$ cat src/rtl/mbru_fetch_reg.sv
// Instruction-fetch holding register: captures the IRAM byte on fetch and holds it for decode.
// Also reports whether a byte has been captured since reset and how many captures occurred.
module mbru_fetch_reg #(
  parameter int unsigned DATA_W = 8,
  parameter int unsigned CNT_W  = 8
) (
  input  logic              clk,
  input  logic              rst,
  input  logic              fetch,
  input  logic [DATA_W-1:0] ins_in,
  output logic [DATA_W-1:0] ins_out,
  output logic              ins_valid,
  output logic [CNT_W-1:0]  fetch_cnt
);

  localparam logic [CNT_W-1:0] CntOne = {{(CNT_W-1){1'b0}}, 1'b1};

  logic [DATA_W-1:0] ins_d,   ins_q;
  logic              valid_d, valid_q;
  logic [CNT_W-1:0]  cnt_d,   cnt_q;

  // Hold path selects the stored byte, so an undriven ins_in never leaks through.
  always_comb begin
    ins_d   = ins_q;
    valid_d = valid_q;
    cnt_d   = cnt_q;
    if (rst) begin
      ins_d   = '0;
      valid_d = 1'b0;
      cnt_d   = '0;
    end else if (fetch) begin
      ins_d   = ins_in;
      valid_d = 1'b1;
      cnt_d   = cnt_q + CntOne;
    end
  end

  always_ff @(posedge clk) begin
    ins_q   <= ins_d;
    valid_q <= valid_d;
    cnt_q   <= cnt_d;
  end

  assign ins_out   = ins_q;
  assign ins_valid = valid_q;
  assign fetch_cnt = cnt_q;

endmodule

$ cat config.mk
export PLATFORM = asap7
export DESIGN_NAME = mbru_fetch_reg
export DESIGN_NICKNAME = d
export VERILOG_FILES = /design/src/rtl/mbru_fetch_reg.sv
export SDC_FILE = /design/constraint.sdc
export NUM_CORES = 1
export LEC_CHECK = 0
export ABC_AREA = 1
export BUFFER_PORTS_ARGS = -buffer_cell BUFx2_ASAP7_75t_R
export CORE_MARGIN = 1
export CORE_UTILIZATION = 54
export CORNER = TC
export CTS_BUF_LIST = BUFx8_ASAP7_75t_R BUFx16f_ASAP7_75t_R
export DETAILED_ROUTE_END_ITERATION = 12
export PLACE_DENSITY_LB_ADDON = 0.2
export SLEW_MARGIN = 20
export SYNTH_ARGS = -nofsm -noshare
export SYNTH_HDL_FRONTEND = slang
export SYNTH_SLANG_ARGS = --single-unit
$ cat constraint.sdc
# times in ps, capacitances in fF
create_clock -name clk -period 420 [get_ports clk]
set_clock_uncertainty 15 [all_clocks]
set_input_delay 42 -clock clk [delete_from_list [all_inputs] [get_ports clk]]
set_output_delay 42 -clock clk [all_outputs]
set_load 2 [all_outputs]
# Word-level counts from Yosys, hierarchy flattened
# Index checks and enable logic that the tools add are counted.
[totals]
input_bits = 11
ff_bits = 17
output_inout_bits = 17
word_cells = 4
[classes]
addsub = 1
[ops]
columns = ["cell", "n"]
rows = [
  ["$add 8x1->8 const B", 1],
]

# Logic depth before layout (Yosys ltp)
# Gate-level depths: netlist of run 1.
[logic_depth]
depth_word = 1
ltp_mapped = 6
depth_no_buf = 6

# Worst setup path before layout of run 1
# No wires, ideal clock.
[synth_timing]
path_kind = "register -> register"
startpoint = "reg cnt_q[1], in the netlist fetch_cnt[1]"
endpoint = "reg cnt_q[7], in the netlist fetch_cnt[7]"
synth_period_minus_slack_ps = 190.2
stages_incl_launch_ff = 6
setup_ps = 20.2
required_ps = 384.8
setup_slack_ps = 229.8
t_arrival_ps = 155.0
path_buffers = 0
path_cell_list = "DFFHQNx1 -> NOR2x2 -> AND2x4 -> NAND2x2 -> OAI21x1 -> NOR2x2"
[synth_via]
elab_chain_len = 1
[synth_lines]
columns = ["element", "line", "rtl"]
rows = [
  ["from (decl)", "20", "logic [CNT_W-1:0] cnt_d, cnt_q;"],
  ["from (signal assigned)", "41", "cnt_q <= cnt_d;"],
  ["$add 8x1->8", "34", "cnt_d = cnt_q + CntOne;"],
]
# Every way passes these cells.
# A chain may end at the register's enable or synchronous reset.

# Worst setup path after layout of run 1
[layout_timing]
startpoint = "reg cnt_q[1], in the netlist fetch_cnt[1]"
endpoint = "out fetch_cnt[1]"
[layout_rtl]
columns = ["element", "line", "rtl"]
rows = [
  ["to (decl)", "13", "output logic [CNT_W-1:0] fetch_cnt"],
]
# No word-level cell between the ends.

==> results by group, run 1 <==
Status
  – Status: finished, final reports clean

Layout
  – Diode count: 0
  – Fin nets: 128
  – Commonest non-fill, non-tap cells in the layout: 27 x BUFx2, 21 x OA21x2, 17 x DFFHQNx1, 12 x INVx1, 8 x INVx2
  – Share of cells above drive strength 1: 0.595
  – FILL cells: 114
  – Syn-to-layout area delta: 27.5%
  – Commonest non-fill, non-tap cell in the layout: BUFx2

Placement
  – Gpl congestion: ~0.5
  – I/O Buffers: 27
  – Post-DP HPWL: 143 um

Clocking
  – # hold bufs at CTS: 0
  – Clock sinks: 17
  – Post-CTS setup buffers: 0
  – CTS tree: built
  – CTS root buf: BUFx8
  – Clock Latency Late Sink: 44 ps
  – TritonCTS Buffers: 3
  – H-tree depth: 1
  – Post-cts sizing count: 0
  – Max Root-Sink Buffers: 2
  – Clock slew at reported path FFs: ~14 ps

GRT
  – First-pass GRT wire length: 306 um
  – Pin count of the biggest net entering global routing: 17
  – Remaining Overflow, GRT: 0
  – Vias in the first global route: 817
  – GRT Overall Usage: 0.0579

Timing
  – Setup Total Neg Slack: 0 ps
  – Period utilization: 0.501
  – Slew headroom: 0.790
  – Setup Viol. Count Final: 0
  – Crit path time final: 210 ps
  – Worst-margin pin slew: 67.4 ps
  – RSZ-0062 raised after global routing: false
  – Final Hold Fails: 0
  – Fmax: roughly 4800 MHz
  – WHS: 0.0253 ps
  – Final Max Slew Viols: 0

Power and ir drop
  – Leakage power: around 13 nW
  – Pwr Density: 7320 nW/um^2
  – VDD IR-drop max: 2910 uV
  – Tot Pwr: 0.107 mW

Floorplanning
  – Die height: 6.62 um
  – IO Count: 28
  – Rows: 16
  – Core ar.: 19.6 um^2
  – Die W: around 6.6 um
  – Starting Density: 0.587
  – Die Footprint: 43.8 um^2

Worst setup path
  – Max FO, Critical Path: 3
  – Worst setup SP type: flip-flop
  – CP required: 363 ps
  – Reg2Reg Depth: 5
  – Setup slack, reg-to-reg: 226 ps
  – Worst Setup SP: fetch_cnt[1]
  – Crit Path Category: reg2out
  – CP Capture Type: output port
  – Worst setup endpoint: fetch_cnt[1]
  – Slowest Stage Delay on Critical Path: 69 ps
  – Reg2Reg Launch Point: fetch_cnt[1]
  – Reg2reg end: fetch_cnt[7]
  – Arrival @ worst endpoint: ~150 ps
  – Critical-path cell list: INVx2 > BUFx2
  – Slowest-stage cell, CP: DFFHQNx1

Drt
  – Total length of routed wires: 179 um
  – Max layer used: M5
  – DRC errors left: 0
  – Final ANT Viol Nets: 0
  – DR vias: 764
  – M3 WL post-DR: around 82 um
  – M2 Wirelength: 60 um
  – Pre-antenna DRT Iters: 2
  – Starting DRT DRC Count: 7
  – WL per Instance: 1.21 um
  – M4 wire len: about 20 um
  – Average vias per placed instance: 5.16

Synth
  – Sequential-to-total area share from yosys stat: 0.431
  – Synth Area per Inst: 0.131 um^2
  – Cell variety after synth: 17
  – #FFs+latches synth: 17
  – Synth warn: 1
  – Syn nets: 99
  – Syn Inst Count: slightly below 90
  – Syn Std Cell Area: 11.5 um^2

Worst hold path
  – Worst min path class: in2reg

Run
  – Maxcap violations: 0
[final cells by class]
class | instances | area, um^2 | area share
clock buffers | 3 | 0.525 | 0.0358
well taps | 32 | 0.933 | 0.0636
inverters | 19 | 0.933 | 0.0636
multi-input cells | 49 | 5.29 | 0.361
flip-flops and latches | 17 | 4.96 | 0.338
clock inverters | 1 | 0.0583 | 0.00398
repair buffers | 27 | 1.97 | 0.134
[cells by family (layout without fill, tap and decap cells)]
kind of cell,Yosys count,in the layout,share of synthesized area
AOI/OAI and AO/OA,27,27,0.252
buffers and inverters,22,50,0.109
DFF,17,17,0.431
and+or+nand+nor,22,22,0.208
[state kept, by name, indices dropped and copies added (netlist names)]
| register | cells |
|---|---|
| ins_valid | 1 |
| ins_out | 8 |
| fetch_cnt | 8 |
[cell usage after synthesis]
cell       n  area (um^2)
OA21x2    21         2.14
DFFHQNx1  17         4.96
INVx1     12        0.525
INVx2      7        0.408
NAND2x1    6        0.525
NOR2x1     5        0.437
NAND2x2    3        0.437
NOR2x2     3        0.437
AND2x2     2        0.175
AND2x4     2        0.292
AO21x1     2        0.175
AOI211x1   2        0.350
BUFx3      2        0.175
AND3x1     1       0.0875
AOI21x1    1        0.117
BUFx6f     1        0.146
OAI21x1    1        0.117
[how the worst min path moves through the flow]
stage	start	end	slack [ps]	depth (start not counted)
final	rst	fetch_cnt[2]	0.03	2
after global routing	rst	fetch_cnt[2]	0.3	2
after CTS	rst	fetch_cnt[2]	0.2	2
after detailed placement	rst	fetch_cnt[3]	49	2
after global placement	rst	fetch_cnt[3]	48	2
after floorplan	rst	fetch_cnt[2]	23	1
[per-layer routing]
metal,vias up,track usage
M1,327,-
M2,378,0.0980
M3,37,0.107
M4,22,0.0373
M5,0,0.0462
M6,0,0
M7,-,0
[where the power goes]
part           switching (mW)  total, mW  internal (mW)
sequential            0.00118     0.0516         0.0504
combinational         0.00719     0.0147        0.00746
clock                  0.0162     0.0411         0.0249
[critical path, delay by kind of cell (launching register included)]
kind	cells	cell delay, ps
buffers and inverters	2	40
DFF	1	69
[metrics by stage]
| step | setup slack [ps] | cells | utilization | cell area, um^2 |
|---|---|---|---|---|
| final | 210 | 148 | 0.749 | 14.7 |
| after global placement | 211 | 144 | 0.719 | 14.1 |
| after global routing | 205 | 148 | 0.749 | 14.7 |
| after CTS | 209 | 148 | 0.749 | 14.7 |
| after detailed placement | 209 | 144 | 0.719 | 14.1 |
| after floorplan | 230 | 88 | - | 11.5 |
(Power assumes the default switching activity.)
==> run 2, diff against run 1 <==
Settings changed: CORE_UTILIZATION 54 to 45.
Clock period 420 ps to 180 ps, I/O delays scaled along.
==> run 2 against run 1 <==
  * The run now ends with negative setup slack unresolved
  * Critical path type is now reg2reg
  * Largest cell class unchanged
  * Largest power group unchanged
  * Critical path depth is 4 higher
  * Final cell count increased by 24%
  * Flip-flop and latch count unchanged
==> results by group, run 2 (synthesis gave the netlist of run 1 again) <==
Worst setup path
  – Arrival @ worst endpoint: 204 ps (was 154 ps)
  – Worst setup endpoint: fetch_cnt[7] (was fetch_cnt[1])
  – Reg2Reg Depth: 6 (was 5)
  – Crit Path Category: reg2reg (was reg2out)
  – Worst Setup SP: fetch_cnt[1] (unchanged)
  – Reg2Reg Launch Point: fetch_cnt[1] (unchanged)
  – Setup slack, reg-to-reg: -6 ps (was 226 ps)
  – Max FO, Critical Path: 5 (was 3)
  – CP required: 197 ps (was 363 ps)
  – CP Capture Type: flip-flop (was output port)
  – Reg2reg end: fetch_cnt[7] (unchanged)
  – Worst setup SP type: flip-flop (unchanged)

Power and ir drop
  – Pwr Density: 15000 nW/um^2 (was 7320 nW/um^2)
  – Internal power: 0.201 mW (was 0.0828 mW)
  – Clock power frac: 0.368 (was 0.383)
  – Share of power burned in registers: 0.457 (was 0.481)
  – Psw: 0.0608 mW (was 0.0246 mW)
  – Leakage power: 17.4 nW (was 13.0 nW)
  – Gate power share: 0.175 (was 0.137)
  – Switching share of total power: 0.232 (was 0.229)
  – Tot Pwr: 0.262 mW (was 0.107 mW)
  – VDD IR-drop max: 7600 uV (was 2910 uV)

Timing
  – Period utilization: 1.03
  – RSZ-0062 raised after global routing: true (was false)
  – Setup Viol. Count Final: 6 (was 0)
  – Worst-margin pin slew: 56.0 ps (was 67.4 ps)
  – Worst setup margin: -6.05 ps (was 210 ps)
  – Slew headroom: 0.825 (was 0.790)
  – Crit path time final: ~190 ps
  – Final Max Slew Viols: 0 (unchanged)
  – WHS: 2.72 ps (was 0.0253 ps)
  – Fmax: 5370 MHz
  – Final Hold Fails: 0 (unchanged)

Drt
  – M2 Wirelength: 76 um (was 60 um)
  – M4 wire len: 14 um (was 20 um)
  – Average vias per placed instance: 4.80 (was 5.16)
  – Starting DRT DRC Count: 20 (was 7)
  – DR vias: 879 (was 764)
  – M3 WL post-DR: 97 um (was 82 um)
  – Max layer used: M5 (unchanged)
  – DRC errors left: 0 (unchanged)
  – Total length of routed wires: 202 um (was 179 um)
  – WL per Instance: 1.10 um (was 1.21 um)
  – Pre-antenna DRT Iters: 2 (unchanged)
  – Final ANT Viol Nets: 0 (unchanged)

Placement
  – DP Worst Slack: -9.52 ps (was 209 ps)
  – Gpl congestion: 0.498 (was 0.490)
  – Post-DP HPWL: 156 um (was 143 um)
  – I/O Buffers: 27 (unchanged)

Floorplanning
  – Die Footprint: 49.8 um^2 (was 43.8 um^2)
  – Die height: 7.06 um (was 6.62 um)
  – Die W: 7.06 um (was 6.62 um)
  – IO Count: 28 (unchanged)
  – Rows: 18 (was 16)
  – Core ar.: 24.4 um^2 (was 19.6 um^2)
  – Starting Density: 0.471 (was 0.587)

GRT
  – GRT Overall Usage: 0.0553 (was 0.0579)
  – Vias in the first global route: 938 (was 817)
  – First-pass GRT wire length: 357 um (was 306 um)
  – Remaining Overflow, GRT: 0 (unchanged)
  – Pin count of the biggest net entering global routing: 15 (was 17)

Clocking
  – Max Root-Sink Buffers: 2 (unchanged)
  – Clock sinks: 17 (unchanged)
  – TritonCTS Buffers: 3 (unchanged)
  – Clock slew at reported path FFs: 14 ps (about the same)
  – Clock Latency Late Sink: 44 ps (about the same)
  – H-tree depth: 1 (unchanged)
  – CTS tree: built (unchanged)
  – CTS root buf: BUFx8 (unchanged)

Layout
  – Fin nets: 159 (was 128)
  – Share of cells above drive strength 1: 0.694 (was 0.595)
  – Commonest non-fill, non-tap cells in the layout: 41 x BUFx2, 21 x OA21x2, 17 x DFFHQNx1, 15 x BUFx3, 11 x INVx1 (was 27 x BUFx2, 21 x OA21x2, 17 x DFFHQNx1, 12 x INVx1, 8 x INVx2)
  – Diode count: 0 (unchanged)
  – Commonest non-fill, non-tap cell in the layout: BUFx2 (unchanged)
  – FILL cells: 140 (was 114)
  – Syn-to-layout area delta: 52.1% (was 27.5%)

Worst hold path
  – Worst min path class: in2reg (unchanged)

Run
  – Maxcap violations: 0 (unchanged)

Status
  – Status: finished with violations (was finished, final reports clean)
  – Failing checks: negative setup slack
## run 2: through the flow
step / instances / util / setup TNS [ps] / instance area (um^2)
finish: 183 / 0.717 / -16.5 / 17.5
global route: 183 / 0.717 / -46.8 / 17.5
CTS: 180 / 0.698 / -18.9 / 17.0
detailed placement: 158 / 0.618 / -15.7 / 15.1
global placement: 158 / 0.618 / -6.42 / 15.1
floorplan: 88 / - / -13.6 / 11.5
## run 2: worst min path at each step
stage,start,to,slack (ps),cells after the start
after detailed placement,rst,fetch_cnt[3],24,2
after CTS,rst,fetch_cnt[5],2,4
after global placement,rst,fetch_cnt[3],24,2
after floorplan,rst,fetch_cnt[2],-1,1
final,rst,fetch_cnt[5],3,4
after global routing,rst,fetch_cnt[5],3,4
## run 2: worst max-delay path, stage by stage (launching register included)
cell and delay, ps:
DFFHQNx1 53, BUFx3 24, NOR2x2 13, AND2x4 26, NAND2x2 13, AND2x4 21, NOR2x2 9
## run 2: layout make-up
type                    instances  area [um^2]  share of cell area
multi-input cells              49         5.35               0.306
well taps                      36         1.05              0.0600
inverters                      19        0.962              0.0550
flip-flops and latches         17         4.96               0.283
repair buffers                 58         4.59               0.263
clock inverters                 1       0.0583             0.00333
clock buffers                   3        0.525              0.0300
## run 2: power by group through the flow
stage | Combinational [mW] | Clock (mW) | Sequential (mW)
global placement | 0.0374 | 0 | 0.123
finish | 0.0458 | 0.0966 | 0.120
CTS | 0.0453 | 0.0978 | 0.120
global route | 0.0478 | 0.101 | 0.120
detailed placement | 0.0375 | 0 | 0.123
floorplan | 0.0248 | 0 | 0.123
## run 2: what timing repair did
item                       4_1_cts  5_1_grt
hold endpoints to repair        11        0
hold buffers                    18        0
pin swaps                        0        4
resized for setup                5        4
setup endpoints to repair        6       10
setup buffers                    2        3
## run 2: per-layer routing
layer / vias up / track usage
M5: 0 / 0.0324
M7: - / 0
M4: 21 / 0.0275
M3: 35 / 0.114
M6: 0 / 0
M1: 389 / -
M2: 434 / 0.0974
==> run 3, diff against run 2 <==
Settings changed: BUFFER_PORTS_ARGS -buffer_cell BUFx2_ASAP7_75t_R to default, CELL_PAD_IN_SITES_DETAIL_PLACEMENT from default to 2, CELL_PAD_IN_SITES_GLOBAL_PLACEMENT from default to 2, CORE_ASPECT_RATIO from default to 0.6, CORE_MARGIN 1 to 3, CORE_UTILIZATION 45 to 33, DONT_BUFFER_PORTS from default to 1.
==> run 3 against run 2 <==
  * The flow still finishes with violations (negative setup slack)
  * Total power fell by 0.63%
  * Wire length rose by 65%
  * Non-clock buffer count is 12 lower
  * Hold slack better by 1.0 ps
  * Global-route usage fell by 2.7 points
  * Clock power fell by 2.4%
  * Fmax down 4.5%
  * Sequential share of layout area is 1.3 points higher
  * Design area down 4.5%
  * Final cell count decreased by 8.7%
  * Critical endpoint is now fetch_cnt[1]
  * Largest power group unchanged
==> results by group, run 3 (synthesis gave the netlist of run 1 again) <==
Worst setup path
  – CP Capture Type: output port (was flip-flop)
  – Max FO, Critical Path: 2 (was 5)
  – Setup slack, reg-to-reg: -7 ps (was -6 ps)
  – CP required: 147 ps (was 197 ps)
  – Crit Path Category: reg2out (was reg2reg)
  – Reg2reg end: fetch_cnt[7] (unchanged)
  – Reg2Reg Depth: 6 (unchanged)
  – Arrival @ worst endpoint: 162 ps (was 204 ps)
  – Worst setup SP type: flip-flop (unchanged)
  – Reg2Reg Launch Point: fetch_cnt[1] (unchanged)

Drt
  – DRC errors left: 0 (unchanged)
  – Total length of routed wires: 334 um (was 202 um)
  – Pre-antenna DRT Iters: 2 (unchanged)
  – Starting DRT DRC Count: 8 (was 20)
  – Average vias per placed instance: 5.21 (was 4.80)
  – Final ANT Viol Nets: 0 (unchanged)
  – WL per Instance: 2.00 um (was 1.10 um)
  – DR vias: 870 (was 879)

GRT
  – Pin count of the biggest net entering global routing: 15 (unchanged)
  – GRT Overall Usage: 0.0281 (was 0.0553)
  – Remaining Overflow, GRT: 0 (unchanged)
  – First-pass GRT wire length: 486 um (was 357 um)
  – Vias in the first global route: 912 (was 938)

Layout
  – Diode count: 0 (unchanged)
  – Syn-to-layout area delta: 45.2% (was 52.1%)
  – Final Core Density: 0.512 (was 0.717)
  – Commonest non-fill, non-tap cell in the layout: BUFx2 (unchanged)
  – Share of cells above drive strength 1: 0.667 (was 0.694)
  – Storage cell area: 4.96 um^2 (unchanged)
  – Commonest non-fill, non-tap cells in the layout: 29 x BUFx2, 21 x OA21x2, 17 x DFFHQNx1, 13 x INVx1, 13 x BUFx3 (was 41 x BUFx2, 21 x OA21x2, 17 x DFFHQNx1, 15 x BUFx3, 11 x INVx1)
  – Fin nets: 147 (was 159)
  – Area taken by multi-input logic gates: 5.47 um^2 (was 5.35 um^2)
  – FILL cells: 232 (was 140)

Placement
  – Gpl congestion: 0.492 (was 0.498)
  – Post-DP HPWL: 234 um (was 156 um)
  – I/O Buffers: 0 (was 27)

Floorplanning
  – Die height: 10.6 um (was 7.06 um)
  – Rows: 16 (was 18)
  – Starting Density: 0.352 (was 0.471)
  – Die W: 13.6 um (was 7.06 um)
  – Core ar.: 32.7 um^2 (was 24.4 um^2)
  – Die Footprint: 144 um^2 (was 49.8 um^2)
  – IO Count: 28 (unchanged)

Timing
  – Final Max Slew Viols: 0 (unchanged)
  – Final Hold Fails: 0 (unchanged)
  – Crit path time final: 195 ps (was 186 ps)
  – RSZ-0062 raised after global routing: true (unchanged)
  – Slew headroom: 0.775 (was 0.825)
  – Worst-margin pin slew: 71.8 ps (was 56.0 ps)
  – Period utilization: 1.08 (was 1.03)
  – Worst setup margin: -14.8 ps (was -6.05 ps)
  – Setup Total Neg Slack: -41.2 ps (was -16.5 ps)
  – Setup Viol. Count Final: 6 (unchanged)
  – Fmax: 5130 MHz (was 5370 MHz)

Power and ir drop
  – Pwr Density: 15600 nW/um^2 (was 15000 nW/um^2)
  – Leakage power: 16.7 nW (was 17.4 nW)
  – VDD IR-drop max: 3900 uV (was 7600 uV)
  – Tot Pwr: 0.260 mW (was 0.262 mW)

Worst hold path
  – Hold path startpoint: fetch (was rst)
  – Hold Path Depth: 2 (was 4)
  – Hold Path End: fetch_cnt[3] (was fetch_cnt[5])
  – Worst min path class: in2reg (unchanged)

Clocking
  – Max Root-Sink Buffers: 2 (unchanged)
  – CTS root buf: BUFx8 (unchanged)
  – Clock Latency Late Sink: 44 ps (about the same)
  – Clock slew at reported path FFs: 14 ps (about the same)
  – TritonCTS Buffers: 3 (unchanged)
  – CTS tree: built (unchanged)
  – H-tree depth: 1 (unchanged)
  – Clock sinks: 17 (unchanged)

Run
  – Maxcap violations: 0 (unchanged)

Status
  – Failing checks: negative setup slack (unchanged)
  – Status: finished with violations (unchanged)
[run 3: repair_timing]
item                       in CTS  in global routing
setup buffers                   4                  0
hold buffers                   29                  0
setup endpoints to repair       5                  9
pin swaps                       0                  4
resized for setup               5                  4
hold endpoints to repair       17                  0
[run 3: layout make-up]
| class | instances | area share |
|---|---|---|
| inverters | 19 | 0.0567 |
| repair buffers | 46 | 0.229 |
| well taps | 32 | 0.0558 |
| multi-input cells | 49 | 0.327 |
| flip-flops and latches | 17 | 0.297 |
| clock buffers | 3 | 0.0314 |
| clock inverters | 1 | 0.00262 |
[run 3: worst max-delay path by stage]
stage               slack [ps]            to    startpoint
floorplan                   -9  fetch_cnt[7]  fetch_cnt[1]
global placement            -6  fetch_cnt[7]  fetch_cnt[0]
detailed placement         -11  fetch_cnt[7]  fetch_cnt[0]
CTS                        -15  fetch_cnt[1]  fetch_cnt[1]
global route               -20  fetch_cnt[1]  fetch_cnt[1]
finish                     -15  fetch_cnt[1]  fetch_cnt[1]
[run 3: metal layers]
metal / share of wire / GRT usage / routed length [um] / up-vias
M1: - / - / - / 365
M2: 0.35 / 0.0506 / 116 / 448
M3: 0.44 / 0.0494 / 148 / 38
M4: 0.10 / 0.0201 / 35 / 19
M5: 0.10 / 0.0195 / 34 / 0
M6: 0 / 0 / 0 / 0
M7: 0 / 0 / 0 / -
[run 3: critical path: stages (launching register included)]
cell and delay, ps:
DFFHQNx1 54, BUFx3 23, INVx2 7, BUFx3 17, BUFx6f 16
[run 3: through the flow]
step	instances	instance area, um^2	hold slack [ps]	setup WS, ps
2_1_floorplan	88	11.5	-1.31	-8.97
3_3_place_gp	130	13.3	-0.475	-6.01
3_5_place_dp	130	13.3	-0.144	-11.4
4_1_cts	167	16.5	1.05	-15.4
5_1_grt	167	16.7	6.51	-20.5
6_report	167	16.7	3.75	-14.8
[run 3: report_power, final]
part           total [mW]  leakage (nW)  switching [mW]  internal [mW]
combinational      0.0464          12.1          0.0214         0.0250
sequential          0.120          3.81         0.00216          0.118
clock              0.0943         0.742          0.0366         0.0576
total               0.260          16.7          0.0601          0.200
